### src/rtl/peripheral_mpram_ahb3_slave.sv
`default_nettype none
// ============================================================================
// peripheral_mpram_ahb3_slave : AHB3-Lite slave driving a 1R1W RAM port pair
// Revision: 1.0
// ============================================================================

module peripheral_mpram_ahb3_slave #(
   parameter int HADDR_SIZE = 32,
   parameter int HDATA_SIZE = 32,
   parameter int MEM_ABITS  = 10
) (
   input  logic                    clk_i,
   input  logic                    rst_i,

   input  logic                    HSEL,
   input  logic [HADDR_SIZE-1:0]   HADDR,
   input  logic [HDATA_SIZE-1:0]   HWDATA,
   output logic [HDATA_SIZE-1:0]   HRDATA,
   input  logic                    HWRITE,
   input  logic [2:0]              HSIZE,
   input  logic [2:0]              HBURST,
   input  logic [3:0]              HPROT,
   input  logic [1:0]              HTRANS,
   input  logic                    HREADY,
   output logic                    HREADYOUT,
   output logic                    HRESP,

   output logic [MEM_ABITS-1:0]    mem_waddr_o,
   output logic [HDATA_SIZE-1:0]   mem_din_o,
   output logic                    mem_we_o,
   output logic [HDATA_SIZE/8-1:0] mem_be_o,
   output logic [MEM_ABITS-1:0]    mem_raddr_o,
   output logic                    mem_re_o,
   input  logic [HDATA_SIZE-1:0]   mem_dout_i
);

   localparam int NB = HDATA_SIZE / 8;
   localparam int B  = $clog2(NB);

   typedef enum logic [2:0] {
      ST_IDLE     = 3'd0,
      ST_WRITE    = 3'd1,
      ST_READ     = 3'd2,
      ST_RD_STALL = 3'd3,
      ST_ERR1     = 3'd4,
      ST_ERR2     = 3'd5
   } state_t;

   state_t                state;
   state_t                state_nxt;

   logic                  accept;
   logic [MEM_ABITS-1:0]  addr_word;
   logic [B-1:0]          addr_off;
   logic [B-1:0]          size_mask;
   logic [NB-1:0]         lane_ones;
   logic [NB-1:0]         be_addr;
   logic                  size_err;
   logic                  misalign;
   logic                  xfer_err;
   logic                  hazard;

   logic [MEM_ABITS-1:0]  waddr_r;
   logic [NB-1:0]         be_r;
   logic [MEM_ABITS-1:0]  raddr_r;

   logic                  unused_bits;

   assign unused_bits = ^{HBURST, HPROT, HADDR};

   assign accept    = HSEL & HREADY & HTRANS[1];
   assign addr_word = HADDR[MEM_ABITS+B-1:B];
   assign addr_off  = HADDR[B-1:0];

   // Lane mask of the transfer size, aligned down to its natural boundary.
   always_comb begin
      size_mask = '0;
      lane_ones = '0;
      for (int i = 0; i < B; i++) begin
         size_mask[i] = (i < int'(HSIZE));
      end
      for (int i = 0; i < NB; i++) begin
         lane_ones[i] = (i < (1 << HSIZE));
      end
      size_err = (int'(HSIZE) > B);
      misalign = |(addr_off & size_mask);
      be_addr  = lane_ones << (addr_off & ~size_mask);
   end

   assign xfer_err = size_err | misalign;

   // The RAM only forwards full-word writes; partial same-word hits must wait.
   assign hazard = (state == ST_WRITE) && (addr_word == waddr_r) && (be_r != '1);

   always_ff @(posedge clk_i or posedge rst_i) begin
      if (rst_i) begin
         state   <= ST_IDLE;
         waddr_r <= '0;
         be_r    <= '0;
         raddr_r <= '0;
      end else begin
         state <= state_nxt;
         if (accept && HWRITE && !xfer_err) begin
            waddr_r <= addr_word;
            be_r    <= be_addr;
         end
         if (accept && !HWRITE && !xfer_err) begin
            raddr_r <= addr_word;
         end
      end
   end

   always_comb begin
      state_nxt   = state;
      HREADYOUT   = 1'b1;
      HRESP       = 1'b0;
      mem_we_o    = 1'b0;
      mem_be_o    = '0;
      mem_re_o    = 1'b0;
      mem_raddr_o = addr_word;

      case (state)
         ST_WRITE: begin
            mem_we_o = 1'b1;
            mem_be_o = be_r;
         end
         ST_RD_STALL: begin
            HREADYOUT   = 1'b0;
            mem_re_o    = 1'b1;
            mem_raddr_o = raddr_r;
            state_nxt   = ST_READ;
         end
         ST_ERR1: begin
            HREADYOUT = 1'b0;
            HRESP     = 1'b1;
            state_nxt = ST_ERR2;
         end
         ST_ERR2: begin
            HRESP = 1'b1;
         end
         default: begin
         end
      endcase

      // Every state that ends with HREADYOUT high may take a new address phase.
      if (state != ST_RD_STALL && state != ST_ERR1) begin
         state_nxt = ST_IDLE;
         if (accept) begin
            if (xfer_err) begin
               state_nxt = ST_ERR1;
            end else if (HWRITE) begin
               state_nxt = ST_WRITE;
            end else if (hazard) begin
               state_nxt = ST_RD_STALL;
            end else begin
               state_nxt = ST_READ;
               mem_re_o  = 1'b1;
            end
         end
      end
   end

   assign mem_waddr_o = waddr_r;
   assign mem_din_o   = HWDATA;
   assign HRDATA      = (state == ST_READ) ? mem_dout_i : '0;

endmodule

`default_nettype wire
### config.mk
export PLATFORM = asap7
export DESIGN_NAME = peripheral_mpram_ahb3_slave
export DESIGN_NICKNAME = d
export VERILOG_FILES = /design/src/rtl/peripheral_mpram_ahb3_slave.sv
export SDC_FILE = /design/constraint.sdc
export NUM_CORES = 1
export LEC_CHECK = 0
export CORE_AREA = 1 1 12 12.2
export CORNER = TC
export CTS_BUF_LIST = BUFx4_ASAP7_75t_R
export DETAILED_ROUTE_END_ITERATION = 10
export DIE_AREA = 0 0 13 13.2
export DONT_BUFFER_PORTS = 1
export PLACE_DENSITY = 0.45
export SYNTH_ARGS = -nofsm -noshare
export SYNTH_HDL_FRONTEND = slang
export SYNTH_SLANG_ARGS = --single-unit
### constraint.sdc
# times in ps, capacitances in fF
create_clock -name clk_i -period 370 [get_ports clk_i]
set_input_delay 37 -clock clk_i [delete_from_list [all_inputs] [get_ports clk_i]]
set_output_delay 37 -clock clk_i [all_outputs]
set_load 1 [all_outputs]
### After elaboration in Yosys (flattened, before gate mapping)

Index checks and enable logic that the tools add are counted.
W data, S select, Z words.

* register bits after elaboration: 27
* latch bits: 0
* bits in writable memories: 0
* memory bits (read-only): 0
* bits of input ports: 113
* output and inout port bits: 92
* word-level logic and storage cells: 59
* memories kept: 0

* $add $sub $neg: 0
* multiply operators: 0
* div/mod/pow operators: 0
* order comparisons: 7
* equal/unequal tests: 9
* shift-type cells: 2
* multiplexer cells: 18
* bitwise gates (word level): 6
* reductions and logical operators: 13

Operators with widths (count)
* $lt A3 B32 Y1 const A: 2
* $lt A1 B32 Y1 const A: 1
* $lt A2 B32 Y1 const A: 1
* $mux W32: 1
* $shl A1 B3 Y32 const A: 1
* $eq A10 B10 Y1: 1
* $mux W1: 10
* $mux W10: 1
* $mux W3: 3
* $logic_and A1 B1 Y1: 7
* $eq A3 B2 Y1 const B: 2
* $eq A3 B3 Y1 const B: 2
* $lt A1 B3 Y1 const A: 2
* $pmux W3 S2: 1
* $reduce_or A2 Y1: 3
* $and A2 B2 Y2: 2
* $mux W4: 1
* $ne A4 B4 Y1 const B: 1
* $shl A4 B2 Y4: 1
* $eq A3 B1 Y1 const B: 1
* $gt A3 B2 Y1 const B: 1
* $ne A3 B2 Y1 const B: 1
* $ne A3 B3 Y1 const B: 1
* $reduce_bool A3 Y1: 1
* 5 further kinds: 7

### Depth between registers and ports, before layout

Gate-level depths: netlist of run 1.

* depth in word-level cells: 8
* mapped depth: 5
* mapped depth without buffers: 5

### Worst setup path after synthesis of run 1

OpenSTA, ideal clock, no wires.

* kind: register -> output
* start point: register state[1]
* end point: output mem_re_o
* arrival: 193.7 ps
* required time: 333.0 ps
* setup slack: 139.3 ps
* cell stages (with the launch flop): 6
* buffers on the path: 0
* cell sequence: DFFASRHQNx1 INVx1 OR3x1 INVx2 AND5x1 OAI21x1

* longest elaborated chain between the ends: 8
* elaborated cells between the ends (all ways): 13
* classes of those cells: eq/ne (4); mux (6); reduce/logical (3)

RTL lines
* start, declared: line 49 `state_t state;`
* start signal, assigned: line 102 `state <= state_nxt;`
* $eq A3 B1 Y1: line 93 `assign hazard = (state == ST_WRITE) && (addr_word == waddr_r) && (be_r != '1);`
* $logic_and A1 B1 Y1 (2 in a row): line 93
* $mux W1: line 153 `end else if (hazard) begin`
* $mux W1: line 151 `end else if (HWRITE) begin`
* $mux W1: line 149 `if (xfer_err) begin`
* $mux W1: line 148 `if (accept) begin`
* $mux W1 *: line 146 `if (state != ST_RD_STALL && state != ST_ERR1) begin`
* end, declared: line 33 `output logic mem_re_o,`

Mark *: on every way between the ends. The rest lies on a longest branch, timed or not.

### Worst setup path after layout of run 1

* start point: register state[1]
* end point: output HRDATA[27]

* longest elaborated chain between the ends: 2

RTL lines
* $eq A3 B2 Y1: line 165 `assign HRDATA = (state == ST_READ) ? mem_dout_i : '0;`
* $mux W32: line 165
* end, declared: line 18 `output logic [HDATA_SIZE-1:0] HRDATA,`

Every way passes these cells.

==> results of run 1 <==
-- sequential cells by signal (all words and copies together), names as in the netlist --
signal       cells
state            3
mem_waddr_o     10
raddr_r         10
be_r             4
-- per-stage QoR --
stage | setup WS (ps) | power [uW] | std cells
CTS | 37.2 | 271 | 339
global route | 23.9 | 281 | 344
global placement | 104 | 218 | 314
floorplan | 139 | 216 | 274
finish | 41.7 | 270 | 344
detailed placement | 102 | 219 | 314
-- cells by family after synthesis --
family	share of synthesized area
simple gates	0.248
flops	0.346
other cells	0.00148
xor+xnor	0.0543
compound gates	0.192
buf+inv	0.157
-- cells in the mapped netlist (all sizes together) --
| master | instances |
|---|---|
| BUF | 44 |
| AND2 | 43 |
| AO21 | 29 |
| INV | 29 |
| DFFASRHQN | 27 |
| OA21 | 21 |
| OR3 | 13 |
| XOR2 | 10 |
| NOR2 | 9 |
| AND4 | 6 |
| AOI21 | 4 |
| AND3 | 3 |
| OR4 | 2 |
| AND5 | 1 |
| AO211 | 1 |
| AOI211 | 1 |
| NAND2 | 1 |
| NAND3 | 1 |
| OAI21 | 1 |
| OR2 | 1 |
| TIEHI | 1 |
-- worst max-delay path, delay by kind of cell, from the launching register on --
family	cells	cell delay, ps
and+or+nand+nor	2	94
DFF	1	72
buffers and inverters	2	69
-- cell type report --
type                       instances  share of cell area
multi-input combinational        147               0.455
sequential                        27               0.318
tap                               82              0.0744
timing repair buffer              28              0.0644
inverter                          29              0.0399
tie                               27              0.0367
clock buffer                       3             0.00952
clock inverter                     1             0.00181
-- power breakdown --
| part | internal [uW] | switching, uW | total [uW] |
|---|---|---|---|
| sequential | 104 | 13.3 | 118 |
| clock | 15.6 | 27.3 | 42.9 |
| combinational | 61.0 | 48.5 | 110 |
-- worst paths after layout --
check | start | end | cells past startpoint | slack (ps)
worst max-delay path | state[1] | HRDATA[27] | 4 | 42
worst min-delay path | HADDR[10] | raddr_r[8] | 2 | 2
worst max register to register | state[1] | state[0] | 5 | 125
worst min register to register | be_r[2] | be_r[2] | 1 | 63
max in group asynchronous | rst_i | state[1] | 1 | 311
min in group asynchronous | rst_i | raddr_r[5] | 1 | 17
-- metal layers --
metal,track usage,share of wire,routed length (um),vias up
M1,-,-,-,765
M2,0.0979,0.35,260,1077
M3,0.0875,0.41,304,163
M4,0.0243,0.13,96,112
M5,0.0330,0.11,80,2
M6,0.000373,0,0,0
M7,0,0,0,-
==> metrics.cfg, run 1 <==
[outcome]
status = complete, no violations

[floorplanning]
num_io_pins = 205
core_region_area_um2 = 121
initial_utilization = 0.243
dieArea_um2 = 172
fp.dieH_um = 13.2
floorplan.rows = 41
die_w_um = 13

[global_route]
grt_pass1_vias = 2018
grt_max_degree = 29
grt_first_pass_wirelength_mm = 1.06
grt_remaining_overflow = 0
grt_usage = 0.0488

[critical_path]
timing.setup.critical_path_class = flip-flop to output port
worstPathArrival_ps = 291
timing.critical_path.slowest_stage_cell = DFFASRHQNx1_ASAP7_75t_R
path_cells = INVx1, AND3x1, BUFx3, AND2x2
cp_slowest_stage_delay_ps = 72
path_max_fanout = 17
startpoint_kind_of_the_worst_setup_timing_path = flip-flop
critical_path_required_ps = 333
worst_setup_path_end_kind = output port

[routing]
drt_wl_total_um = 743
via_count = 2119
detailedRoute.firstPassIterationCount = 3
route.detailed.vias_per_inst = 6.16
drt_iter0_drc = 25
routed_wire_length_per_instance_um = 2.16
antenna_left = 0
drc_errors = 0

[sta]
timing.slew.headroom = 0.256
setup_viol_count_final = 0
max_clock_freq_ghz = 3.05
grt_setup_unrepaired = false
final.min_clock_period_ps = 328
min_period_over_period = 0.887
holdWs_ps = 2.26
final.setup_skew_ps = 4.57
timing.setup.tns_ps = 0
tightest_slew_ps = 238
timing_max_transition_violations_final = 0
timing.final.hold_violations = 0

[yosys]
post-synth-top-area-cell = DFFASRHQNx1_ASAP7_75t_R
postSynthAreaPerCell_um2 = 0.119
syn-instance-count = 248
synth_largest_type_area_fraction = 0.346
cell_area_after_synthesis_um2 = 29.5
yosysUniqueCellTypes = 25
synth_top_cells_by_area = DFFASRHQNx1_ASAP7_75t_R (35%), AND2x2_ASAP7_75t_R (13%), BUFx2_ASAP7_75t_R (10%)
yosys_warnings = 1
postSynthRegisterBits = 27
ys_seq_area_frac = 0.346

[clock_network]
cts_buffer_depth = 2
ctsResizeCount = 0
tritoncts = done
ctsHoldBuffers = 21
cts_inserted_buffers = 3
clock-sinks = 27
clkLatencyLatePin_ps = 56
setup_repair_bufs_after_cts = 0
cts.clk_slew.worst_paths_ps = 31
clock_tree.htree_level_count = 1
root_buffer = BUFx4_ASAP7_75t_R

[cells_and_area]
final_cell_mix = AND2x2_ASAP7_75t_R (43), INVx1_ASAP7_75t_R (28), AO21x1_ASAP7_75t_R (28), DFFASRHQNx1_ASAP7_75t_R (27), TIEHIx1_ASAP7_75t_R (27)
ff_latch_area_um2 = 10.2
post_route_cells_drive_above_1_share = 0.439
multi_input_area_um2 = 14.6
leading_cell_type_in_the_layout_fill_and_taps_excluded = AND2x2_ASAP7_75t_R
num-fill-cells = 586
n_antenna_cell = 0
design.final.nets = 376
post_route_core_utilization = 0.265
flow.area_growth_from_synthesis_pct = 8.84
post_route_design_area_um2 = 32.1

[job]
max_cap_viol_count = 0

[place]
dpl.hpwl_um = 563
port-buffer-count = 0
routabilityCongestion = 0.506
placed_standard_cell_area_um2 = 29.9

[worst_hold_path]
worst_hold_path_type = input pin to flip-flop

[power]
power_density_mw_per_mm2 = 8400
power.ir.vdd_worst_mv = 1.90
cellLeakagePower_uw = 0.0235

No activity file was read; power rests on OpenSTA's default activity.
==> run 2: changes to the inputs <==
Settings changed: CORE_AREA 1 1 12 12.2 to 1 1 10.6 10.8, DIE_AREA 0 0 13 13.2 to 0 0 11.6 11.8, PLACE_DENSITY 0.45 to 0.54, SKIP_CTS_REPAIR_TIMING from default to 1.
==> run 2 against run 1 <==
Clock skew down 2.7 ps. Non-clock buffer count fell by 5. Sequential share of layout area rose by 0.63 points. Sequential cell count unchanged. Design area is 1.9% lower. Global-route usage grew 0.52 points. Largest cell class unchanged.
==> metrics.cfg, run 2 (synthesis gave the netlist of run 1 again) <==
[outcome]
status = complete, no violations

[clock_network]
cts_inserted_buffers = 3
tritoncts = done
cts.clk_slew.worst_paths_ps = 30
root_buffer = BUFx4_ASAP7_75t_R
clock_tree.htree_level_count = 1
clock-sinks = 27
clkLatencyLatePin_ps = 55
cts_buffer_depth = 2

[cells_and_area]
leading_cell_type_in_the_layout_fill_and_taps_excluded = AND2x2_ASAP7_75t_R
post_route_core_utilization = 0.339
flow.area_growth_from_synthesis_pct = 6.71
post_route_cells_drive_above_1_share = 0.428
finish.cell_count_without_fillers = 329
final_cell_mix = AND2x2_ASAP7_75t_R (43), INVx1_ASAP7_75t_R (28), AO21x1_ASAP7_75t_R (28), DFFASRHQNx1_ASAP7_75t_R (27), TIEHIx1_ASAP7_75t_R (27)
n_antenna_cell = 0
design.final.nets = 371

[routing]
drt_iter0_drc = 61
routedLengthm2_um = 211
route.detailed.vias_per_inst = 6.29
routed-wl-m3_um = 271
antenna_left = 0
drc_errors = 0
m4_length_um = 101
drt_wl_total_um = 663
via_count = 2068
detailedRoute.firstPassIterationCount = 4
routed_wire_length_per_instance_um = 2.02

[critical_path]
path_max_fanout = 5
startpoint_kind_of_the_worst_setup_timing_path = flip-flop
critical_path_required_ps = 333
cp_top_family = simple AND/OR/NAND/NOR gates
worstPathBufferInverterCount = 2
critical_r2r_capture = state[0]
timing.setup.critical_path_class = flip-flop to output port
cp_slowest_stage_delay_ps = 72
startpoint_of_the_worst_register_to_register_path = state[1]
worst_setup_path_end_kind = output port
worstPathArrival_ps = 279
path_cells = INVx1, OR3x1, INVx2, AND5x1, OAI21x1
ff2ff_path_depth = 5
timing.critical_path.slowest_stage_cell = DFFASRHQNx1_ASAP7_75t_R
timing.reg2reg.setup_slack_ps = 122

[floorplanning]
floorplan.rows = 36
fp.dieH_um = 11.8
initial_utilization = 0.318
dieArea_um2 = 137
core_region_area_um2 = 92.9
num_io_pins = 205
die_w_um = 11.6

[global_route]
grt_usage = 0.0539
grt_pass1_vias = 1875
grt_remaining_overflow = 0
grt_first_pass_wirelength_um = 954
grt_max_degree = 33

[sta]
final.setup_skew_ps = 1.89
min_period_over_period = 0.855
timing.setup.tns_ps = 0
tightest_slew_ps = 233
timing.slew.headroom = 0.273
timing_max_transition_violations_final = 0
final.min_clock_period_ps = 316
timing.final.hold_violations = 0
max_clock_freq_ghz = 3.16
setup_viol_count_final = 0
grt_setup_unrepaired = false

[job]
max_cap_viol_count = 0

[power]
power_density_mw_per_mm2 = 8530
cellLeakagePower_uw = 0.0232
power.ir.vdd_worst_mv = 1.86

[worst_hold_path]
worstHoldEndpoint = raddr_r[1]
worst_hold_path_type = input pin to flip-flop
min_delay_path_depth = 2
hp-start = HADDR[3]

[place]
placedCellCount = 304
port-buffer-count = 0
routabilityCongestion = 0.542
dpl.hpwl_um = 513

run 2: cell types whose count changed in the layout (fill, tap and decap cells not counted):
cell               delta
BUFx2_ASAP7_75t_R     -5
INVx2_ASAP7_75t_R     -1
INVx4_ASAP7_75t_R     +1
run 2: worst max path at each step:
stage / startpoint / endpoint / slack (ps) / cells past startpoint
final: state[1] / mem_re_o / 54 / 5
after global routing: state[1] / mem_re_o / 43 / 5
after CTS: state[1] / mem_re_o / 52 / 5
after detailed placement: state[1] / mem_re_o / 119 / 5
after global placement: state[1] / mem_re_o / 120 / 5
after floorplan: state[1] / mem_re_o / 139 / 5
run 2: metal layers:
metal,global-route usage,part of all wire
M2,0.112,0.32
M5,0.0325,0.11
M4,0.0276,0.15
M7,0,0
M6,0.00368,0.0030
M3,0.0947,0.41
run 2: worst reg2reg max path: stages, from the launching register on:
cell                     delay, ps
DFFASRHQNx1_ASAP7_75t_R         72
INVx1_ASAP7_75t_R               20
OR3x1_ASAP7_75t_R               52
INVx2_ASAP7_75t_R               20
AND5x1_ASAP7_75t_R              45
OA21x2_ASAP7_75t_R              27
run 2: layout make-up:
class	instances	area (um2)
inverters	29	1.28
multi-input cells	147	14.6
fillers	480	61.4
tie cells	27	1.18
flip-flops and latches	27	10.2
clock buffers	3	0.306
repair buffers	23	1.71
clock inverters	1	0.0875
well taps	72	2.10
run 2: metrics by stage:
step	instance area, um2	total power, uW	worst slack [ps]	hold WS, ps
2_1_floorplan	30.7	216	139	47.7
5_1_grt	31.5	280	42.9	0.384
6_report	31.5	269	53.7	2.60
4_1_cts	30.0	260	52.5	-18.2
3_3_place_gp	29.6	217	120	47.9
3_5_place_dp	29.6	218	119	48.0
run 2: report_power, final:
part / switching [uW] / internal (uW)
clock network: 27.3 / 16.2
logic: 47.6 / 60.4
registers: 13.2 / 104
total: 88.1 / 181
==> run 3: changes to the inputs <==
Settings changed: ABC_AREA from default to 1, CORE_AREA 1 1 10.6 10.8 to 1 1 11 11.2, DIE_AREA 0 0 11.6 11.8 to 0 0 12 12.2.
==> run 3 against run 2 <==
Fmax is 3.6% lower. Register-to-register slack better by 23 ps. Hold slack worse by 2.5 ps. First-iteration DRC count is 79% lower. Critical path depth is 2 lower. Area after synthesis is 8.5% higher. Largest power group unchanged. Synthesized cell count is 12% higher. Global-route usage is 0.27 points higher. Cell count is 9.1% higher. Setup slack worse by 12 ps. Largest cell class unchanged. Sequential power is 9% higher.
==> metrics.cfg, run 3 <==
[outcome]
status = complete, no violations

[clock_network]
clock-sinks = 27
cts_buffer_depth = 2
clkLatencyLatePin_ps = 55
cts_inserted_buffers = 3
clock_tree.htree_level_count = 1
tritoncts = done
cts.clk_slew.worst_paths_ps = 28
root_buffer = BUFx4_ASAP7_75t_R

[global_route]
grt_usage = 0.0567
grt_max_degree = 33
grt_pass1_vias = 1906
grt_remaining_overflow = 0
grt_first_pass_wirelength_mm = 1.07

[floorplanning]
floorplan.rows = 37
die_w_um = 12
fp.dieH_um = 12.2
num_io_pins = 205
core_region_area_um2 = 99.3
initial_utilization = 0.323
dieArea_um2 = 146

[yosys]
synthAdderAreaFrac = 0
yosys-top-cells-count = AND2x2_ASAP7_75t_R (42), BUFx2_ASAP7_75t_R (40), NOR2x1_ASAP7_75t_R (32)
postSynthAreaPerCell_um2 = 0.116
yosys_warnings = 1
ys_seq_area_frac = 0.319
synthXorXnorAreaFrac = 0.0500
postSynthRegisterBits = 27
synth_top_cells_by_area = DFFASRHQNx1_ASAP7_75t_R (32%), AND2x2_ASAP7_75t_R (11%), BUFx2_ASAP7_75t_R (9.1%)
fraction_of_the_mapped_netlist_area_in_compound_gates = 0.136
post_synth_and_or_nand_nor_area_fraction = 0.347
yosysUniqueCellTypes = 22
synth_flop_cell = DFFASRHQNx1_ASAP7_75t_R
synth_largest_type_area_fraction = 0.319
cell_area_after_synthesis_um2 = 32.0
post-synth-top-area-cell = DFFASRHQNx1_ASAP7_75t_R
syn-instance-count = 277
synth_comb_area_leader = simple AND/OR/NAND/NOR gates
ys_async_sr_fraction = 1.00
synth.most_common_cell = AND2x2_ASAP7_75t_R

[critical_path]
critical_r2r_capture = state[1]
startpoint_kind_of_the_worst_setup_timing_path = flip-flop
startpoint_of_the_worst_register_to_register_path = state[1]
timing.reg2reg.setup_slack_ps = 145
timing.critical_path.from = state[1]
ff2ff_path_depth = 6
timing.setup.critical_path_class = flip-flop to output port
worst_setup_path_end_kind = output port
path_max_fanout = 32
worstPathArrival_ps = 291
critical_path_required_ps = 333

[cells_and_area]
n_antenna_cell = 0
final_cell_mix = AND2x2_ASAP7_75t_R (42), NOR2x1_ASAP7_75t_R (32), AO21x1_ASAP7_75t_R (30), INVx1_ASAP7_75t_R (29)
post_route_core_utilization = 0.342
design.final.nets = 399
leading_cell_type_in_the_layout_fill_and_taps_excluded = AND2x2_ASAP7_75t_R
post_route_cells_drive_above_1_share = 0.288
flow.area_growth_from_synthesis_pct = 5.96

[place]
dpl.hpwl_um = 572
routabilityCongestion = 0.507
port-buffer-count = 0

[routing]
antenna_left = 0
drt_iter0_drc = 13
routed_wire_length_per_instance_um = 2.05
route.detailed.vias_per_inst = 6.07
drc_errors = 0
detailedRoute.firstPassIterationCount = 2
drt_wl_total_um = 737
routedLengthm2_um = 279
via_count = 2180
routed-wl-m3_um = 322
m4_length_um = 88

[power]
cellLeakagePower_uw = 0.0243
power_density_mw_per_mm2 = 8310
power.ir.vdd_worst_mv = 2.09

[sta]
max_clock_freq_ghz = 3.05
final.setup_skew_ps = 3.00
grt_setup_unrepaired = false
timing.final.hold_violations = 0
final.min_clock_period_ps = 328
holdWs_ps = 0.124
tightest_slew_ps = 237
timing.slew.headroom = 0.258
min_period_over_period = 0.887
setup_viol_count_final = 0
timing.setup.tns_ps = 0
timing_max_transition_violations_final = 0

[worst_hold_path]
worst_hold_path_type = input pin to flip-flop
hp-start = HADDR[10]
min_delay_path_depth = 3
worstHoldEndpoint = raddr_r[8]

[job]
max_cap_viol_count = 0

==> run 3: changes by cell type after synthesis, sizes merged, moves of 2 or more <==
cell	change
XOR2	-4
NOR2	+24
OAI21	+2
XNOR2	+4
BUF	-2
NAND2	+22
INV	+2
NOR3	+3
OA21	-21
AND4	-6
OR3	+3
OR4	-2
AOI21	+8
==> run 3: worst max path at each step <==
| stage | slack, ps | end | cells after the start |
|---|---|---|---|
| after floorplan | 138 | mem_re_o | 6 |
| after global placement | 72 | raddr_r[5] | 8 |
| after detailed placement | 71 | raddr_r[7] | 8 |
| after CTS | 37 | HRDATA[31] | 3 |
| after global routing | 26 | HRDATA[31] | 3 |
| final | 42 | HRDATA[20] | 3 |
==> run 3: cell type report <==
class	instances	area [um2]
tie cells	27	1.18
multi-input cells	176	17.1
inverters	31	1.41
fillers	483	65.3
well taps	74	2.16
flip-flops and latches	27	10.2
clock buffers	4	0.408
repair buffers	20	1.47
==> run 3: metrics by stage <==
| step | cells | worst slack (ps) | area (um2) | total power, uW |
|---|---|---|---|---|
| 2_1_floorplan | 303 | 138 | 33.2 | 233 |
| 3_3_place_gp | 336 | 72.5 | 32.2 | 238 |
| 3_5_place_dp | 336 | 71.3 | 32.2 | 239 |
| 4_1_cts | 340 | 37.0 | 32.6 | 283 |
| 5_1_grt | 359 | 25.9 | 34.0 | 294 |
| 6_report | 359 | 41.9 | 34.0 | 282 |
==> run 3: routing by layer <==
| metal | vias up | global-route usage |
|---|---|---|
| M1 | 813 | - |
| M2 | 1120 | 0.118 |
| M3 | 158 | 0.106 |
| M4 | 79 | 0.0321 |
| M5 | 10 | 0.0225 |
| M6 | 0 | 0.00212 |
| M7 | - | 0 |
==> run 3: critical path, cell delays in order, from the launching register on <==
cell                     delay, ps
DFFASRHQNx1_ASAP7_75t_R         71
INVx1_ASAP7_75t_R               20
AND3x1_ASAP7_75t_R              97
AND2x2_ASAP7_75t_R              46
==> run 3: report_power, final <==
part / switching (uW) / internal [uW]
combinational: 58.6 / 49.5
sequential: 21.4 / 108
clock: 25.1 / 19.6
total: 105 / 177
==> run 3: kinds of logic (layout without fill, tap and decap cells) <==
kind of cell    count (synthesis)  count (layout)
simple gates                  121             121
buf+inv                        73              55
compound gates                 45              45
flops                          27              27
xor+xnor                       10              10
other cells                     1              27
